## config.mk

```make
export PLATFORM = asap7
export DESIGN_NAME = matmul_sequencer_flat
export DESIGN_NICKNAME = d
export VERILOG_FILES = /design/src/rtl/matmul_sequencer_if.sv /design/src/rtl/matmul_sequencer.sv /design/src/flat_wrapper.sv
export SDC_FILE = /design/constraint.sdc
export NUM_CORES = 1
export LEC_CHECK = 0
export BUFFER_PORTS_ARGS = -buffer_cell BUFx2_ASAP7_75t_R
export CAP_MARGIN = 5
export CORE_MARGIN = 1.5
export CORE_UTILIZATION = 25
export CORNER = BC
export DETAILED_ROUTE_END_ITERATION = 8
export HOLD_SLACK_MARGIN = 15.0
export PLACE_DENSITY = 0.56
export SLEW_MARGIN = 40
export SYNTH_ARGS = -nofsm -noshare
export SYNTH_HDL_FRONTEND = slang
export SYNTH_SLANG_ARGS = --single-unit
```

## constraint.sdc

```tcl
# times in ps, capacitances in fF
create_clock -name clk_i -period 220 [get_ports clk_i]
set_input_delay 22 -clock clk_i [delete_from_list [all_inputs] [get_ports clk_i]]
set_output_delay 22 -clock clk_i [all_outputs]
set_load 1 [all_outputs]
```

## src/rtl/matmul_sequencer_if.sv

```systemverilog
// matmul_sequencer_if: job config, operand-memory read, calc-unit and scratchpad signals.
// master is the sequencer side, slave is the surrounding system.
interface matmul_sequencer_if #(
    parameter int BUS_WIDTH  = 16,
    parameter int ADDR_WIDTH = 32
);
    logic                  cfg_start_i;
    logic                  cfg_mode_i;
    logic [1:0]            cfg_n_dim_i;
    logic [1:0]            cfg_k_dim_i;
    logic [1:0]            cfg_m_dim_i;
    logic [1:0]            cfg_sp_sel_i;
    logic                  rd_en_o;
    logic [ADDR_WIDTH-1:0] rd_addr_o;
    logic [BUS_WIDTH-1:0]  rd_data_a_i;
    logic [BUS_WIDTH-1:0]  rd_data_b_i;
    logic [BUS_WIDTH-1:0]  rd_data_c_i;
    logic                  calc_start_o;
    logic                  calc_mode_o;
    logic [1:0]            calc_n_dim_o;
    logic [1:0]            calc_k_dim_o;
    logic [1:0]            calc_m_dim_o;
    logic [BUS_WIDTH-1:0]  calc_data_a_o;
    logic [BUS_WIDTH-1:0]  calc_data_b_o;
    logic [BUS_WIDTH-1:0]  calc_data_c_o;
    logic                  calc_we_i;
    logic [ADDR_WIDTH-1:0] calc_addr_i;
    logic [BUS_WIDTH-1:0]  calc_data_i;
    logic [BUS_WIDTH-1:0]  calc_flags_i;
    logic                  calc_finish_i;
    logic                  sp_we_o;
    logic [ADDR_WIDTH-1:0] sp_addr_o;
    logic [BUS_WIDTH-1:0]  sp_data_o;
    logic                  busy_o;
    logic                  done_o;
    logic [BUS_WIDTH-1:0]  flags_o;
    logic                  timeout_o;

    modport master (
        input  cfg_start_i, cfg_mode_i, cfg_n_dim_i, cfg_k_dim_i, cfg_m_dim_i, cfg_sp_sel_i,
        input  rd_data_a_i, rd_data_b_i, rd_data_c_i,
        input  calc_we_i, calc_addr_i, calc_data_i, calc_flags_i, calc_finish_i,
        output rd_en_o, rd_addr_o,
        output calc_start_o, calc_mode_o, calc_n_dim_o, calc_k_dim_o, calc_m_dim_o,
        output calc_data_a_o, calc_data_b_o, calc_data_c_o,
        output sp_we_o, sp_addr_o, sp_data_o, busy_o, done_o, flags_o, timeout_o
    );

    modport slave (
        output cfg_start_i, cfg_mode_i, cfg_n_dim_i, cfg_k_dim_i, cfg_m_dim_i, cfg_sp_sel_i,
        output rd_data_a_i, rd_data_b_i, rd_data_c_i,
        output calc_we_i, calc_addr_i, calc_data_i, calc_flags_i, calc_finish_i,
        input  rd_en_o, rd_addr_o,
        input  calc_start_o, calc_mode_o, calc_n_dim_o, calc_k_dim_o, calc_m_dim_o,
        input  calc_data_a_o, calc_data_b_o, calc_data_c_o,
        input  sp_we_o, sp_addr_o, sp_data_o, busy_o, done_o, flags_o, timeout_o
    );
endinterface

```

## src/rtl/matmul_sequencer.sv

```systemverilog
// matmul_sequencer: fetches operand rows into a matmul calc unit, forwards its result
// writes to a scratchpad, and reports done/overflow/timeout status.
module matmul_sequencer #(
    parameter int DATA_WIDTH     = 8,
    parameter int BUS_WIDTH      = 16,
    parameter int ADDR_WIDTH     = 32,
    parameter int TIMEOUT_CYCLES = 255
) (
    input logic                clk_i,
    input logic                rst_i,
    matmul_sequencer_if.master bus
);
    localparam int MAX_DIM = BUS_WIDTH / DATA_WIDTH;
    localparam int RW = MAX_DIM > 1 ? $clog2(MAX_DIM) : 1;
    localparam int TW = $clog2(TIMEOUT_CYCLES + 1);

    typedef enum logic [2:0] {IDLE, FETCH, LOAD_TAIL, COMPUTE, DONE} state_t;

    state_t                state_q, state_d;
    logic [RW-1:0]         r_q, r_d;
    logic [TW-1:0]         cnt_q, cnt_d;
    logic                  mode_q, mode_d;
    logic [1:0]            n_q, n_d, k_q, k_d, m_q, m_d, sp_sel_q, sp_sel_d;
    logic [BUS_WIDTH-1:0]  flags_q, flags_d;
    logic                  timeout_q, timeout_d;
    logic                  calc_start_q, calc_start_d;
    logic                  done_q, done_d;
    logic                  sp_we_q, sp_we_d;
    logic [ADDR_WIDTH-1:0] sp_addr_q, sp_addr_d;
    logic [BUS_WIDTH-1:0]  sp_data_q, sp_data_d;
    logic                  compute;
    logic                  unused_addr;

    assign unused_addr = ^bus.calc_addr_i[ADDR_WIDTH-1:7];

    always_comb begin
        compute      = state_q == COMPUTE;
        calc_start_d = state_q == FETCH;
        done_d       = state_q == DONE;
        sp_we_d      = compute & bus.calc_we_i;
        sp_addr_d    = compute ? {{(ADDR_WIDTH-9){1'b0}}, sp_sel_q, bus.calc_addr_i[6:0]} : sp_addr_q;
        sp_data_d    = compute ? bus.calc_data_i : sp_data_q;
        state_d      = state_q;
        r_d          = r_q;
        cnt_d        = cnt_q;
        mode_d       = mode_q;
        n_d          = n_q;
        k_d          = k_q;
        m_d          = m_q;
        sp_sel_d     = sp_sel_q;
        flags_d      = flags_q;
        timeout_d    = timeout_q;
        case (state_q)
            IDLE: if (bus.cfg_start_i) begin
                mode_d    = bus.cfg_mode_i;
                n_d       = bus.cfg_n_dim_i;
                k_d       = bus.cfg_k_dim_i;
                m_d       = bus.cfg_m_dim_i;
                sp_sel_d  = bus.cfg_sp_sel_i;
                flags_d   = '0;
                timeout_d = 1'b0;
                r_d       = '0;
                cnt_d     = '0;
                state_d   = FETCH;
            end
            FETCH: begin
                r_d = r_q + 1'b1;
                if (r_q == RW'(MAX_DIM - 1)) begin
                    r_d     = '0;
                    state_d = LOAD_TAIL;
                end
            end
            LOAD_TAIL: state_d = COMPUTE;
            COMPUTE: begin
                cnt_d = cnt_q + 1'b1;
                // a finish arriving on the last allowed cycle still counts as success
                if (bus.calc_finish_i) begin
                    flags_d = flags_q | bus.calc_flags_i;
                    state_d = DONE;
                end else if (cnt_q == TW'(TIMEOUT_CYCLES - 1)) begin
                    timeout_d = 1'b1;
                    state_d   = DONE;
                end
            end
            DONE: state_d = IDLE;
            default: state_d = IDLE;
        endcase
    end

    always_ff @(posedge clk_i or posedge rst_i) begin
        if (rst_i) begin
            state_q      <= IDLE;
            r_q          <= '0;
            cnt_q        <= '0;
            mode_q       <= 1'b0;
            n_q          <= '0;
            k_q          <= '0;
            m_q          <= '0;
            sp_sel_q     <= '0;
            flags_q      <= '0;
            timeout_q    <= 1'b0;
            calc_start_q <= 1'b0;
            done_q       <= 1'b0;
            sp_we_q      <= 1'b0;
            sp_addr_q    <= '0;
            sp_data_q    <= '0;
        end else begin
            state_q      <= state_d;
            r_q          <= r_d;
            cnt_q        <= cnt_d;
            mode_q       <= mode_d;
            n_q          <= n_d;
            k_q          <= k_d;
            m_q          <= m_d;
            sp_sel_q     <= sp_sel_d;
            flags_q      <= flags_d;
            timeout_q    <= timeout_d;
            calc_start_q <= calc_start_d;
            done_q       <= done_d;
            sp_we_q      <= sp_we_d;
            sp_addr_q    <= sp_addr_d;
            sp_data_q    <= sp_data_d;
        end
    end

    assign bus.rd_en_o       = state_q == FETCH;
    assign bus.rd_addr_o     = {{(ADDR_WIDTH-RW){1'b0}}, r_q};
    assign bus.calc_start_o  = calc_start_q;
    assign bus.calc_mode_o   = mode_q;
    assign bus.calc_n_dim_o  = n_q;
    assign bus.calc_k_dim_o  = k_q;
    assign bus.calc_m_dim_o  = m_q;
    assign bus.calc_data_a_o = bus.rd_data_a_i;
    assign bus.calc_data_b_o = bus.rd_data_b_i;
    assign bus.calc_data_c_o = bus.rd_data_c_i;
    assign bus.sp_we_o       = sp_we_q;
    assign bus.sp_addr_o     = sp_addr_q;
    assign bus.sp_data_o     = sp_data_q;
    assign bus.busy_o        = state_q != IDLE;
    assign bus.done_o        = done_q;
    assign bus.flags_o       = flags_q;
    assign bus.timeout_o     = timeout_q;
endmodule
```

## src/flat_wrapper.sv

```systemverilog
// flat-port wrapper written by rule: the top's interface ports become plain ports
module matmul_sequencer_flat 
#(
    parameter int DATA_WIDTH     = 8,
    parameter int BUS_WIDTH      = 16,
    parameter int ADDR_WIDTH     = 32,
    parameter int TIMEOUT_CYCLES = 255
)
  (clk_i, rst_i, bus_cfg_start_i, bus_cfg_mode_i, bus_cfg_n_dim_i, bus_cfg_k_dim_i, bus_cfg_m_dim_i, bus_cfg_sp_sel_i, bus_rd_data_a_i, bus_rd_data_b_i, bus_rd_data_c_i, bus_calc_we_i, bus_calc_addr_i, bus_calc_data_i, bus_calc_flags_i, bus_calc_finish_i, bus_rd_en_o, bus_rd_addr_o, bus_calc_start_o, bus_calc_mode_o, bus_calc_n_dim_o, bus_calc_k_dim_o, bus_calc_m_dim_o, bus_calc_data_a_o, bus_calc_data_b_o, bus_calc_data_c_o, bus_sp_we_o, bus_sp_addr_o, bus_sp_data_o, bus_busy_o, bus_done_o, bus_flags_o, bus_timeout_o);
  matmul_sequencer_if #(.BUS_WIDTH(BUS_WIDTH), .ADDR_WIDTH(ADDR_WIDTH)) bus_i ();
  input logic clk_i;
  input logic rst_i;
  input wire logic [$bits(bus_i.cfg_start_i)-1:0] bus_cfg_start_i;
  input wire logic [$bits(bus_i.cfg_mode_i)-1:0] bus_cfg_mode_i;
  input wire logic [$bits(bus_i.cfg_n_dim_i)-1:0] bus_cfg_n_dim_i;
  input wire logic [$bits(bus_i.cfg_k_dim_i)-1:0] bus_cfg_k_dim_i;
  input wire logic [$bits(bus_i.cfg_m_dim_i)-1:0] bus_cfg_m_dim_i;
  input wire logic [$bits(bus_i.cfg_sp_sel_i)-1:0] bus_cfg_sp_sel_i;
  input wire logic [$bits(bus_i.rd_data_a_i)-1:0] bus_rd_data_a_i;
  input wire logic [$bits(bus_i.rd_data_b_i)-1:0] bus_rd_data_b_i;
  input wire logic [$bits(bus_i.rd_data_c_i)-1:0] bus_rd_data_c_i;
  input wire logic [$bits(bus_i.calc_we_i)-1:0] bus_calc_we_i;
  input wire logic [$bits(bus_i.calc_addr_i)-1:0] bus_calc_addr_i;
  input wire logic [$bits(bus_i.calc_data_i)-1:0] bus_calc_data_i;
  input wire logic [$bits(bus_i.calc_flags_i)-1:0] bus_calc_flags_i;
  input wire logic [$bits(bus_i.calc_finish_i)-1:0] bus_calc_finish_i;
  output wire logic [$bits(bus_i.rd_en_o)-1:0] bus_rd_en_o;
  output wire logic [$bits(bus_i.rd_addr_o)-1:0] bus_rd_addr_o;
  output wire logic [$bits(bus_i.calc_start_o)-1:0] bus_calc_start_o;
  output wire logic [$bits(bus_i.calc_mode_o)-1:0] bus_calc_mode_o;
  output wire logic [$bits(bus_i.calc_n_dim_o)-1:0] bus_calc_n_dim_o;
  output wire logic [$bits(bus_i.calc_k_dim_o)-1:0] bus_calc_k_dim_o;
  output wire logic [$bits(bus_i.calc_m_dim_o)-1:0] bus_calc_m_dim_o;
  output wire logic [$bits(bus_i.calc_data_a_o)-1:0] bus_calc_data_a_o;
  output wire logic [$bits(bus_i.calc_data_b_o)-1:0] bus_calc_data_b_o;
  output wire logic [$bits(bus_i.calc_data_c_o)-1:0] bus_calc_data_c_o;
  output wire logic [$bits(bus_i.sp_we_o)-1:0] bus_sp_we_o;
  output wire logic [$bits(bus_i.sp_addr_o)-1:0] bus_sp_addr_o;
  output wire logic [$bits(bus_i.sp_data_o)-1:0] bus_sp_data_o;
  output wire logic [$bits(bus_i.busy_o)-1:0] bus_busy_o;
  output wire logic [$bits(bus_i.done_o)-1:0] bus_done_o;
  output wire logic [$bits(bus_i.flags_o)-1:0] bus_flags_o;
  output wire logic [$bits(bus_i.timeout_o)-1:0] bus_timeout_o;
  assign bus_i.cfg_start_i = bus_cfg_start_i;
  assign bus_i.cfg_mode_i = bus_cfg_mode_i;
  assign bus_i.cfg_n_dim_i = bus_cfg_n_dim_i;
  assign bus_i.cfg_k_dim_i = bus_cfg_k_dim_i;
  assign bus_i.cfg_m_dim_i = bus_cfg_m_dim_i;
  assign bus_i.cfg_sp_sel_i = bus_cfg_sp_sel_i;
  assign bus_i.rd_data_a_i = bus_rd_data_a_i;
  assign bus_i.rd_data_b_i = bus_rd_data_b_i;
  assign bus_i.rd_data_c_i = bus_rd_data_c_i;
  assign bus_i.calc_we_i = bus_calc_we_i;
  assign bus_i.calc_addr_i = bus_calc_addr_i;
  assign bus_i.calc_data_i = bus_calc_data_i;
  assign bus_i.calc_flags_i = bus_calc_flags_i;
  assign bus_i.calc_finish_i = bus_calc_finish_i;
  assign bus_rd_en_o = bus_i.rd_en_o;
  assign bus_rd_addr_o = bus_i.rd_addr_o;
  assign bus_calc_start_o = bus_i.calc_start_o;
  assign bus_calc_mode_o = bus_i.calc_mode_o;
  assign bus_calc_n_dim_o = bus_i.calc_n_dim_o;
  assign bus_calc_k_dim_o = bus_i.calc_k_dim_o;
  assign bus_calc_m_dim_o = bus_i.calc_m_dim_o;
  assign bus_calc_data_a_o = bus_i.calc_data_a_o;
  assign bus_calc_data_b_o = bus_i.calc_data_b_o;
  assign bus_calc_data_c_o = bus_i.calc_data_c_o;
  assign bus_sp_we_o = bus_i.sp_we_o;
  assign bus_sp_addr_o = bus_i.sp_addr_o;
  assign bus_sp_data_o = bus_i.sp_data_o;
  assign bus_busy_o = bus_i.busy_o;
  assign bus_done_o = bus_i.done_o;
  assign bus_flags_o = bus_i.flags_o;
  assign bus_timeout_o = bus_i.timeout_o;
  matmul_sequencer #(.DATA_WIDTH(DATA_WIDTH), .BUS_WIDTH(BUS_WIDTH), .ADDR_WIDTH(ADDR_WIDTH), .TIMEOUT_CYCLES(TIMEOUT_CYCLES)) u_core (.clk_i(clk_i), .rst_i(rst_i), .bus(bus_i));
endmodule
```

==> results of run 1 <==
[what timing repair did]
| action | in CTS | in global routing |
|---|---|---|
| gates resized for setup | 0 | 0 |
| hold buffers | 131 | 6 |
| endpoints found under the hold margin | 75 | 6 |
[metal layers]
metal / routed length (um) / vias up
M7: 0 / -
M2: 492 / 2157
M1: - / 1587
M6: 3 / 0
M4: 127 / 174
M5: 105 / 20
M3: 592 / 287
[critical path, cell delays in order (launching register included)]
cell,delay (ps)
DFFASRHQNx1_ASAP7_75t_R,50
BUFx6f_ASAP7_75t_R,25
AND2x2_ASAP7_75t_R,22
AND2x2_ASAP7_75t_R,17
BUFx2_ASAP7_75t_R,15
[cell usage in the layout (no fill, tap or decap), types with 8 or more instances in the layout]
cell,Yosys,layout
AO21x1_ASAP7_75t_R,29,29
TIEHIx1_ASAP7_75t_R,1,66
OA21x2_ASAP7_75t_R,54,54
TIELOx1_ASAP7_75t_R,1,54
DFFASRHQNx1_ASAP7_75t_R,66,66
AND3x1_ASAP7_75t_R,24,24
OR2x2_ASAP7_75t_R,8,8
BUFx2_ASAP7_75t_R,117,245
BUFx3_ASAP7_75t_R,4,11
BUFx4_ASAP7_75t_R,0,9
INVx1_ASAP7_75t_R,65,64
[power by group]
part	internal [uW]	total, uW	switching, uW
Combinational	705	1230	523
Sequential	683	759	75.7
Clock	220	391	170
[cell type report]
type,count,area [um2],area share [%]
repair buffers,256,18.90,26.28
clock inverters,2,0.1750,0.2434
flip-flops and latches,66,25.02,34.80
clock buffers,14,1.866,2.596
multi-input cells,154,14.80,20.58
inverters,65,2.858,3.975
well taps,104,3.033,4.218
tie cells,120,5.249,7.301
[sequential cells by signal (all words and copies together) (netlist names), 2 cells and up]
signal and flops:
u_core.sp_sel_q 2, u_core.bus.calc_m_dim_o 2, u_core.bus.calc_k_dim_o 2, u_core.bus.flags_o 16, u_core.bus.sp_addr_o 9, u_core.bus.sp_data_o 16, u_core.cnt_q 8, u_core.state_q 3
u_core.bus.calc_n_dim_o 2
[per-stage QoR]
stage / power, uW / hold WS (ps) / instances / cell area [um2]
floorplan: 1573 / 21.33 / 527 / 56.93
global placement: 1798 / 33.59 / 628 / 59.87
detailed placement: 1809 / 33.86 / 628 / 59.87
CTS: 2391 / -2.890 / 775 / 71.46
global route: 2477 / 17.79 / 781 / 71.89
finish: 2378 / 19.64 / 781 / 71.89
[logic make-up after synthesis]
logic type	count (synthesis)	synth area share, %
buffers and inverters	187	22.92
and+or+nand+nor	58	10.08
DFF	66	48.32
other	2	0.1690
AOI/OAI and AO/OA	96	18.50
[final timing paths]
kind                                                   from                                   to  slack (ps)  depth (start not counted)
setup / recovery              u_core.state_q[2]$_DFFE_PP0P_                          bus_rd_en_o          18                          4
hold / removal                                bus_calc_we_i         u_core.bus.sp_we_o$_DFF_PP0_          20                          5
setup reg to reg              u_core.state_q[1]$_DFFE_PP0P_  u_core.bus.sp_addr_o[4]$_DFFE_PP0P_          18                          4
hold reg to reg            u_core.bus.timeout_o$_DFFE_PP0P_     u_core.bus.timeout_o$_DFFE_PP0P_          40                          1
max in group asynchronous                             rst_i  u_core.bus.sp_addr_o[5]$_DFFE_PP0P_         135                          6
min in group asynchronous                             rst_i    u_core.bus.flags_o[6]$_DFFE_PP0P_          24                          5
==> flow_summary.json, run 1 <==
{
  "yosysWarnings": 1,
  "groute.layer.m4.usage_pct": 2.520,
  "cts_tree": "built",
  "clkSlewWorstSetupHoldPaths_ps": 17,
  "grt_first_pass_wirelength_um": 2031,
  "vdd_drop_max_uv": 5592,
  "wl_per_cell_um": 1.691,
  "synth_largest_type_area_fraction_pct": 48.32,
  "number_of_global_route_vias_before_repair": 4056,
  "worst_setup_path_type": "reg -> out",
  "fin_worst_skew_ps": 2.508,
  "max_cap_viol_count": 0,
  "slew-limit-headroom_pct": 78.29,
  "layout_worst_path_cycle_share_pct": 91.63,
  "rsz0062_at_grt": "false",
  "port_buffers": 107,
  "finalWeightedCongestion": 0.5309,
  "dr.pass1.iters": 2,
  "routed_vias_inst": 5.410,
  "critPathArrivalTime_ps": 180,
  "start_util_pct": 25.67,
  "groute.usage.overall_pct": 5.220,
  "grt_max_degree": 31,
  "start_kind": "register",
  "num_io_pins": 283,
  "clock-sinks": 66,
  "wl_um": 1321,
  "global_route.usage.m2_pct": 10.62,
  "fmax_ghz": 4.961,
  "mappedNetlistArea_um2": 51.77,
  "gr_ovfl_total": 0,
  "clockBufferDepth": 2,
  "critical_path_maximum_fanout": 30,
  "cts_post_setup_buffers_inserted": 0,
  "drt_iter0_markers": 102,
  "report.final.setup_viol": 0,
  "power_density_nw_per_um2": 33080,
  "synth.largest_area_cell": "DFFASRHQNx1_ASAP7_75t_R",
  "setup_slack_after_layout_ps": 18.41,
  "preCtsSetupSlack_ps": 34.07,
  "nets": 798,
  "dieHeight_um": 17.39,
  "detailroute.via_count": 4225,
  "timing_max_transition_violations_final": 0,
  "cts-htree-levels": 3,
  "drive_gt1_share_pct": 51.26,
  "diodes": 0,
  "synth_most_common_cell": "BUFx2_ASAP7_75t_R",
  "core.rowCount": 52,
  "groute.layer.m3.usage_pct": 9.950,
  "ys_seq_area_share_pct": 48.32,
  "synth.avg_cell_area_um2": 0.1266,
  "syn2layout_area_growth_pct": 38.86,
  "leakage_power_total_uw": 0.03349,
  "insertion_delay_ps": 46,
  "detail-route-antenna-nets": 0,
  "result_of_the_run": "finished, final reports clean",
  "critical_path.endpoint_type": "output port",
  "synth_top_flop_cell": "DFFASRHQNx1_ASAP7_75t_R",
  "die-area_um2": 302.4,
  "synth.ff_latch_count": 66,
  "post_synth_num_cell_types": 27,
  "worst_hold_path_type": "in -> reg",
  "drc_violations_left": 0,
  "critPathRequiredTime_ps": 198,
  "yosys-top-cells-count": "117 x BUFx2_ASAP7_75t_R, 66 x DFFASRHQNx1_ASAP7_75t_R, 65 x INVx1_ASAP7_75t_R",
  "final_util_pct": 35.65,
  "final_tns_setup_ps": 0,
  "chipWidth_um": 17.39,
  "timing.final.hold_violations": 0,
  "core_area_um2": 201.7,
  "async_reset_ff_share_pct": 100.0,
  "numCtsBuffers": 9,
  "post-dp-hpwl_um": 942.5,
  "timing.final.crit_period_ps": 201.6,
  "root_buffer": "BUFx4_ASAP7_75t_R",
  "fillers": 1002,
  "layer_carrying_the_most_global_route_usage": "M2",
  "worst_pin_slew_ps": 69.47,
  "synth_cells": 409,
  "yosys-top-cells-area": "DFFASRHQNx1_ASAP7_75t_R 48%, BUFx2_ASAP7_75t_R 16%, OA21x2_ASAP7_75t_R 11%, INVx1_ASAP7_75t_R 5.5%, AO21x1_ASAP7_75t_R 4.9%"
}
No activity file was read; power rests on OpenSTA's default activity.
==> inputs of run 2 (changes only) <==
Settings changed: ABC_AREA set to 1, BUFFER_PORTS_ARGS -buffer_cell BUFx2_ASAP7_75t_R to -buffer_cell BUFx3_ASAP7_75t_R.
==> run 2 against run 1 <==
  * Sequential cell count unchanged
  * Hold slack got worse by 0.95 ps
  * Register-to-register slack got worse by 2 ps
  * Wire length decreased by 4.7%
  * Die area about the same
  * Non-clock buffer count decreased by 26
  * Setup slack got worse by 1.5 ps
  * Area after synthesis about the same
  * Combinational power about the same
  * Largest power group unchanged
  * Highest routed layer unchanged
==> flow_summary.json, run 2 <==
{
  "result_of_the_run": "finished, final reports clean",
  "ys_seq_area_share_pct": 48.31,
  "drive_gt1_share_pct": 41.67,
  "cts-resized-gates": 0,
  "dr.pass1.iters": 3,
  "yosysWarnings": 1,
  "start_util_pct": 25.68,
  "routed_vias_inst": 5.243,
  "wl_per_cell_um": 1.648,
  "final_util_pct": 35.43,
  "drc_violations_left": 0,
  "cts_hold_buffers": 116,
  "startpoint_of_the_worst_hold_path": "bus_calc_data_i[7]",
  "syn2layout_area_growth_pct": 37.95,
  "finalPower_uw": 2339,
  "cts_tree": "built",
  "power_density_nw_per_um2": 32730,
  "slew-limit-headroom_pct": 81.03,
  "cts-htree-levels": 3,
  "die-area_um2": 302.5,
  "core_area_um2": 201.7,
  "yosys-top-cells-count": "112 x BUFx2_ASAP7_75t_R, 67 x INVx1_ASAP7_75t_R, 66 x DFFASRHQNx1_ASAP7_75t_R",
  "detailroute.via_count": 4006,
  "cpPeakStageDelay_ps": 60,
  "critPathMostFrequentCell": "NOR2x2_ASAP7_75t_R",
  "numCtsBuffers": 9,
  "max_cap_viol_count": 0,
  "synth.largest_area_cell": "DFFASRHQNx1_ASAP7_75t_R",
  "critPathArrivalTime_ps": 246,
  "finalWeightedCongestion": 0.5387,
  "synth_largest_type_area_fraction_pct": 48.31,
  "yosys-top-cells-area": "DFFASRHQNx1_ASAP7_75t_R 48%, BUFx2_ASAP7_75t_R 16%, AO21x1_ASAP7_75t_R 8.8%, INVx1_ASAP7_75t_R 5.7%, AND3x1_ASAP7_75t_R 4.9%",
  "layout_worst_path_cycle_share_pct": 92.31,
  "wl_um": 1259,
  "rsz0062_at_grt": "false",
  "dieHeight_um": 17.39,
  "start_kind": "register",
  "worst_pin_slew_ps": 60.71,
  "vdd_drop_max_uv": 4346,
  "worst_setup_path_type": "reg -> reg",
  "critPathRequiredTime_ps": 263,
  "insertion_delay_ps": 46,
  "fmax_ghz": 4.924,
  "detail-route-antenna-nets": 0,
  "nets": 782,
  "chipWidth_um": 17.39,
  "path_cells": "NOR2x2 -> NAND2x2 -> NOR2x2 -> AO21x1 -> AND2x2 -> BUFx2",
  "worst_hold_path_type": "in -> reg",
  "synth_most_common_cell": "BUFx2_ASAP7_75t_R",
  "cts_post_setup_buffers_inserted": 0,
  "num_io_pins": 283,
  "timing.final.hold_violations": 0,
  "clock-sinks": 66,
  "critical_path.endpoint_type": "register",
  "grt_max_degree": 37,
  "regToRegStartpoint": "u_core.state_q[0]$_DFFE_PP0P_",
  "critical_path_maximum_fanout": 16,
  "clockBufferDepth": 2,
  "clkSlewWorstSetupHoldPaths_ps": 16,
  "timing_max_transition_violations_final": 0,
  "mappedNetlistArea_um2": 51.79,
  "synth.avg_cell_area_um2": 0.1251,
  "async_reset_ff_share_pct": 100.0,
  "post-dp-hpwl_um": 921,
  "critical_path.top_delay_family": "simple AND/OR/NAND/NOR gates",
  "leakage_power_total_uw": 0.03312,
  "drt_iter0_markers": 88,
  "critPathLaunch": "u_core.state_q[0]$_DFFE_PP0P_",
  "grt_first_pass_wirelength_um": 1960,
  "core.rowCount": 52,
  "detailed_place.area_um2": 61.43,
  "timing.final.crit_period_ps": 203.1,
  "synth_cells": 414,
  "port_buffers": 107,
  "report.final.setup_viol": 0,
  "diodes": 0,
  "synth.ff_latch_count": 66,
  "final_tns_setup_ps": 0,
  "layout_commonest_cell": "BUFx2_ASAP7_75t_R",
  "root_buffer": "BUFx4_ASAP7_75t_R",
  "fin_worst_skew_ps": 2.411,
  "cp_slowest_cell": "DFFASRHQNx1_ASAP7_75t_R",
  "number_of_global_route_vias_before_repair": 4075,
  "gr_ovfl_total": 0,
  "synth_top_flop_cell": "DFFASRHQNx1_ASAP7_75t_R",
  "layout.cell_area.non_filler_um2": 71.44,
  "groute.usage.overall_pct": 5.064,
  "final_cell_mix": "118 x BUFx2_ASAP7_75t_R, 111 x BUFx3_ASAP7_75t_R, 66 x INVx1_ASAP7_75t_R, 66 x DFFASRHQNx1_ASAP7_75t_R, 66 x TIEHIx1_ASAP7_75t_R",
  "critPathBufInv": 1,
  "post_synth_num_cell_types": 22
}
## run 2: cells by family after synthesis
| family | count (synthesis) | share of synthesized area, % |
|---|---|---|
| AO/OA/AOI/OAI | 64 | 11.71 |
| flip-flops | 66 | 48.31 |
| XOR/XNOR | 2 | 0.6194 |
| buffers and inverters | 184 | 22.49 |
| other | 2 | 0.1689 |
| AND/OR/NAND/NOR | 96 | 16.69 |
## run 2: where the power goes
part,leakage [uW],internal [uW],switching [uW]
sequential,0.00740,708,109
combinational,0.0245,659,548
clock,0.00117,154,160
total,0.0331,1520,817
## run 2: through the flow
step                hold slack (ps)  instances  setup WS [ps]
floorplan                     21.89        532          48.34
global placement              33.12        633          34.38
detailed placement            32.29        633          32.78
CTS                           16.70        764          19.37
global route                  16.35        764          8.542
finish                        18.69        764          16.91
## run 2: path summary, 6_finish.rpt
path,cells past startpoint,slack (ps),to
min in group asynchronous,5,19,u_core.bus.calc_n_dim_o[1]$_DFFE_PP0P_
max in group asynchronous,5,179,u_core.bus.sp_addr_o[4]$_DFFE_PP0P_
worst max register to register,6,17,u_core.bus.flags_o[0]$_DFFE_PP0P_
worst min register to register,1,45,u_core.cnt_q[1]$_DFFE_PP0P_
worst min-delay path,5,19,u_core.bus.sp_data_o[7]$_DFFE_PP0P_
worst max-delay path,6,17,u_core.bus.flags_o[0]$_DFFE_PP0P_
## run 2: cell type report
type / count / area, um2
well taps: 104 / 3.033
repair buffers: 230 / 18.60
tie cells: 120 / 5.249
flip-flops and latches: 66 / 25.02
inverters: 67 / 2.945
clock inverters: 2 / 0.1458
clock buffers: 13 / 1.414
fillers: 1010 / 130.2
multi-input cells: 162 / 15.03
## run 2: worst register-to-register path, stage delays in order, from the launching register on
cell,delay [ps]
DFFASRHQNx1_ASAP7_75t_R,60
NOR2x2_ASAP7_75t_R,22
NAND2x2_ASAP7_75t_R,27
NOR2x2_ASAP7_75t_R,33
AO21x1_ASAP7_75t_R,30
AND2x2_ASAP7_75t_R,15
BUFx2_ASAP7_75t_R,13
## run 2: layer usage
metal / GRT usage (%) / vias to the layer above / wire [um]
M2: 9.722 / 2035 / 442
M5: 2.480 / 18 / 106
M3: 10.15 / 244 / 603
M4: 2.326 / 188 / 103
M7: 0 / - / 0
M1: - / 1521 / -
M6: 0.2265 / 0 / 3
==> inputs of run 3 (changes only) <==
Settings changed: ABC_AREA 1 to unset.
==> run 3 against run 2 <==
  * Sequential cell count unchanged
  * Global-route usage up 0.16 points
  * First-iteration DRC count is 66% lower
  * Die area hardly changed
  * Clock skew grew 0.49 ps
  * Via count grew 4.9%
  * Register-to-register slack hardly changed
  * Critical path depth down 2
  * Count of clock-buffer cells in the layout unchanged
  * Clock power is 15% higher
  * Setup slack better by 0.59 ps
  * Critical path type is now reg -> out
==> flow_summary.json, run 3 (synthesized netlist as in run 1, its figures left out) <==
{
  "numCtsBuffers": 9,
  "critical_path_maximum_fanout": 22,
  "vdd_drop_max_uv": 5803,
  "syn2layout_area_growth_pct": 42.72,
  "whs_path_depth": 4,
  "r2r.worst_path.cells": 6,
  "wl_m2_um": 465,
  "num_io_pins": 283,
  "drive_gt1_share_pct": 51.82,
  "worstHoldEndpoint": "u_core.state_q[2]$_DFFE_PP0P_",
  "startpoint_of_the_worst_hold_path": "bus_calc_finish_i",
  "drt_iter0_markers": 30,
  "nets": 806,
  "dieHeight_um": 17.39,
  "critPathArrivalTime_ps": 181,
  "start_util_pct": 25.67,
  "worst_hold_path_type": "in -> reg",
  "detailroute.via_count": 4203,
  "timing.final.crit_period_ps": 202.5,
  "grt_max_degree": 30,
  "start_kind": "register",
  "post-dp-hpwl_um": 959.8,
  "wl_per_cell_um": 1.654,
  "clock-sinks": 66,
  "m3_wirelength_from_detailed_routing_um": 615,
  "slew-limit-headroom_pct": 68.88,
  "drc_violations_left": 0,
  "core_area_um2": 201.7,
  "diodes": 0,
  "power_density_nw_per_um2": 32760,
  "core.rowCount": 52,
  "fmax_ghz": 4.938,
  "clkSlewWorstSetupHoldPaths_ps": 17,
  "m4_wirelength_um": 122,
  "layout_commonest_cell": "BUFx2_ASAP7_75t_R",
  "final_tns_setup_ps": 0,
  "regToRegStartpoint": "u_core.state_q[0]$_DFFE_PP0P_",
  "number_of_global_route_vias_before_repair": 4128,
  "dr.pass1.iters": 3,
  "result_of_the_run": "finished, final reports clean",
  "root_buffer": "BUFx4_ASAP7_75t_R",
  "layout_worst_path_cycle_share_pct": 92.04,
  "detail-route-antenna-nets": 0,
  "clockBufferDepth": 2,
  "final_cell_mix": "148 x BUFx2_ASAP7_75t_R, 115 x BUFx3_ASAP7_75t_R, 66 x DFFASRHQNx1_ASAP7_75t_R, 66 x TIEHIx1_ASAP7_75t_R, 64 x INVx1_ASAP7_75t_R",
  "timing_max_transition_violations_final": 0,
  "critPathRequiredTime_ps": 198,
  "critical_path.top_delay_family": "flip-flops",
  "port_buffers": 107,
  "worst_setup_path_type": "reg -> out",
  "reg2reg_slack_ps": 18,
  "routed_vias_inst": 5.327,
  "leakage_power_total_uw": 0.03642,
  "finalWeightedCongestion": 0.5253,
  "rsz0062_at_grt": "false",
  "post_layout_nonfiller_instances": 789,
  "chipWidth_um": 17.39,
  "cp_slowest_cell": "DFFASRHQNx1_ASAP7_75t_R",
  "gr_ovfl_total": 0,
  "place_inst": 626,
  "cts_tree": "built",
  "die-area_um2": 302.4,
  "critPathBufInv": 2,
  "hold_ws_ps": 17.61,
  "cpPeakStageDelay_ps": 47,
  "critical_path.endpoint_type": "output port",
  "critical_path.reg2reg.endpoint": "u_core.bus.flags_o[9]$_DFFE_PP0P_",
  "insertion_delay_ps": 47,
  "wl_um": 1305,
  "max_cap_viol_count": 0,
  "groute.usage.overall_pct": 5.228,
  "path_cells": "BUFx3 -> AND2x2 -> AND2x2 -> BUFx3",
  "critPathLaunch": "u_core.state_q[2]$_DFFE_PP0P_",
  "timing.final.hold_violations": 0,
  "report.final.setup_viol": 0,
  "cts_post_setup_buffers_inserted": 0,
  "grt_first_pass_wirelength_um": 2024,
  "worst_pin_slew_ps": 99.58,
  "cts-htree-levels": 3,
  "fin_worst_skew_ps": 2.900
}
## run 3: changes by cell type in the layout (fill, tap and decap cells not counted), sizes merged, moves of 9 or more
cell   change
OA21      +52
OR2        +9
NOR2      -22
NAND2      -9
BUF       +34
AND2      -19
AO21      -20
## run 3: worst max path at each step
stage	slack, ps	cells past startpoint	end
finish	18	4	bus_rd_en_o
detailed placement	33	5	u_core.state_q[0]$_DFFE_PP0P_
CTS	15	4	bus_rd_en_o
floorplan	45	4	u_core.bus.timeout_o$_DFFE_PP0P_
global route	9	4	bus_rd_en_o
global placement	33	5	u_core.state_q[0]$_DFFE_PP0P_
## run 3: metrics by stage
| stage | instance area [um2] | worst slack, ps | total power (uW) | util, % |
|---|---|---|---|---|
| floorplan | 56.93 | 45.47 | 1573 | - |
| global placement | 61.31 | 32.91 | 1868 | 30.40 |
| detailed placement | 61.31 | 32.68 | 1879 | 30.40 |
| CTS | 72.73 | 14.88 | 2432 | 36.06 |
| global route | 73.89 | 9.316 | 2524 | 36.64 |
| finish | 73.89 | 17.50 | 2421 | 36.64 |
## run 3: what timing repair did
action | in CTS | in global routing
hold endpoints to repair | 81 | 10
resized for setup | 0 | 0
hold buffers | 131 | 16
## run 3: per-layer routing
metal  GRT usage, %  vias up  part of all wire [%]
M2            10.11     2142                    36
M6           0.2265        0                  0.23
M3            10.45      267                    47
M5            2.400       20                   7.7
M1                -     1603                     -
M7                0        -                     0
M4            2.520      171                   9.3
## run 3: final cells by class
type	count	area, um2
Tap cell	104	3.033
Clock buffer	13	1.633
Multi-Input combinational cell	154	14.80
Fill cell	1001	127.8
Tie cell	120	5.249
Inverter	65	2.858
Sequential cell	66	25.02
Clock inverter	3	0.2333
Timing Repair Buffer	264	21.07
## run 3: worst min-delay path: stages
cell,delay (ps)
BUFx2_ASAP7_75t_R,10
BUFx3_ASAP7_75t_R,19
INVx1_ASAP7_75t_R,13
AOI21x1_ASAP7_75t_R,9
## run 3: power by group
part	total (uW)	switching (uW)	internal, uW
combinational	1290	519	772
clock	360	168	192
sequential	770	86.0	684
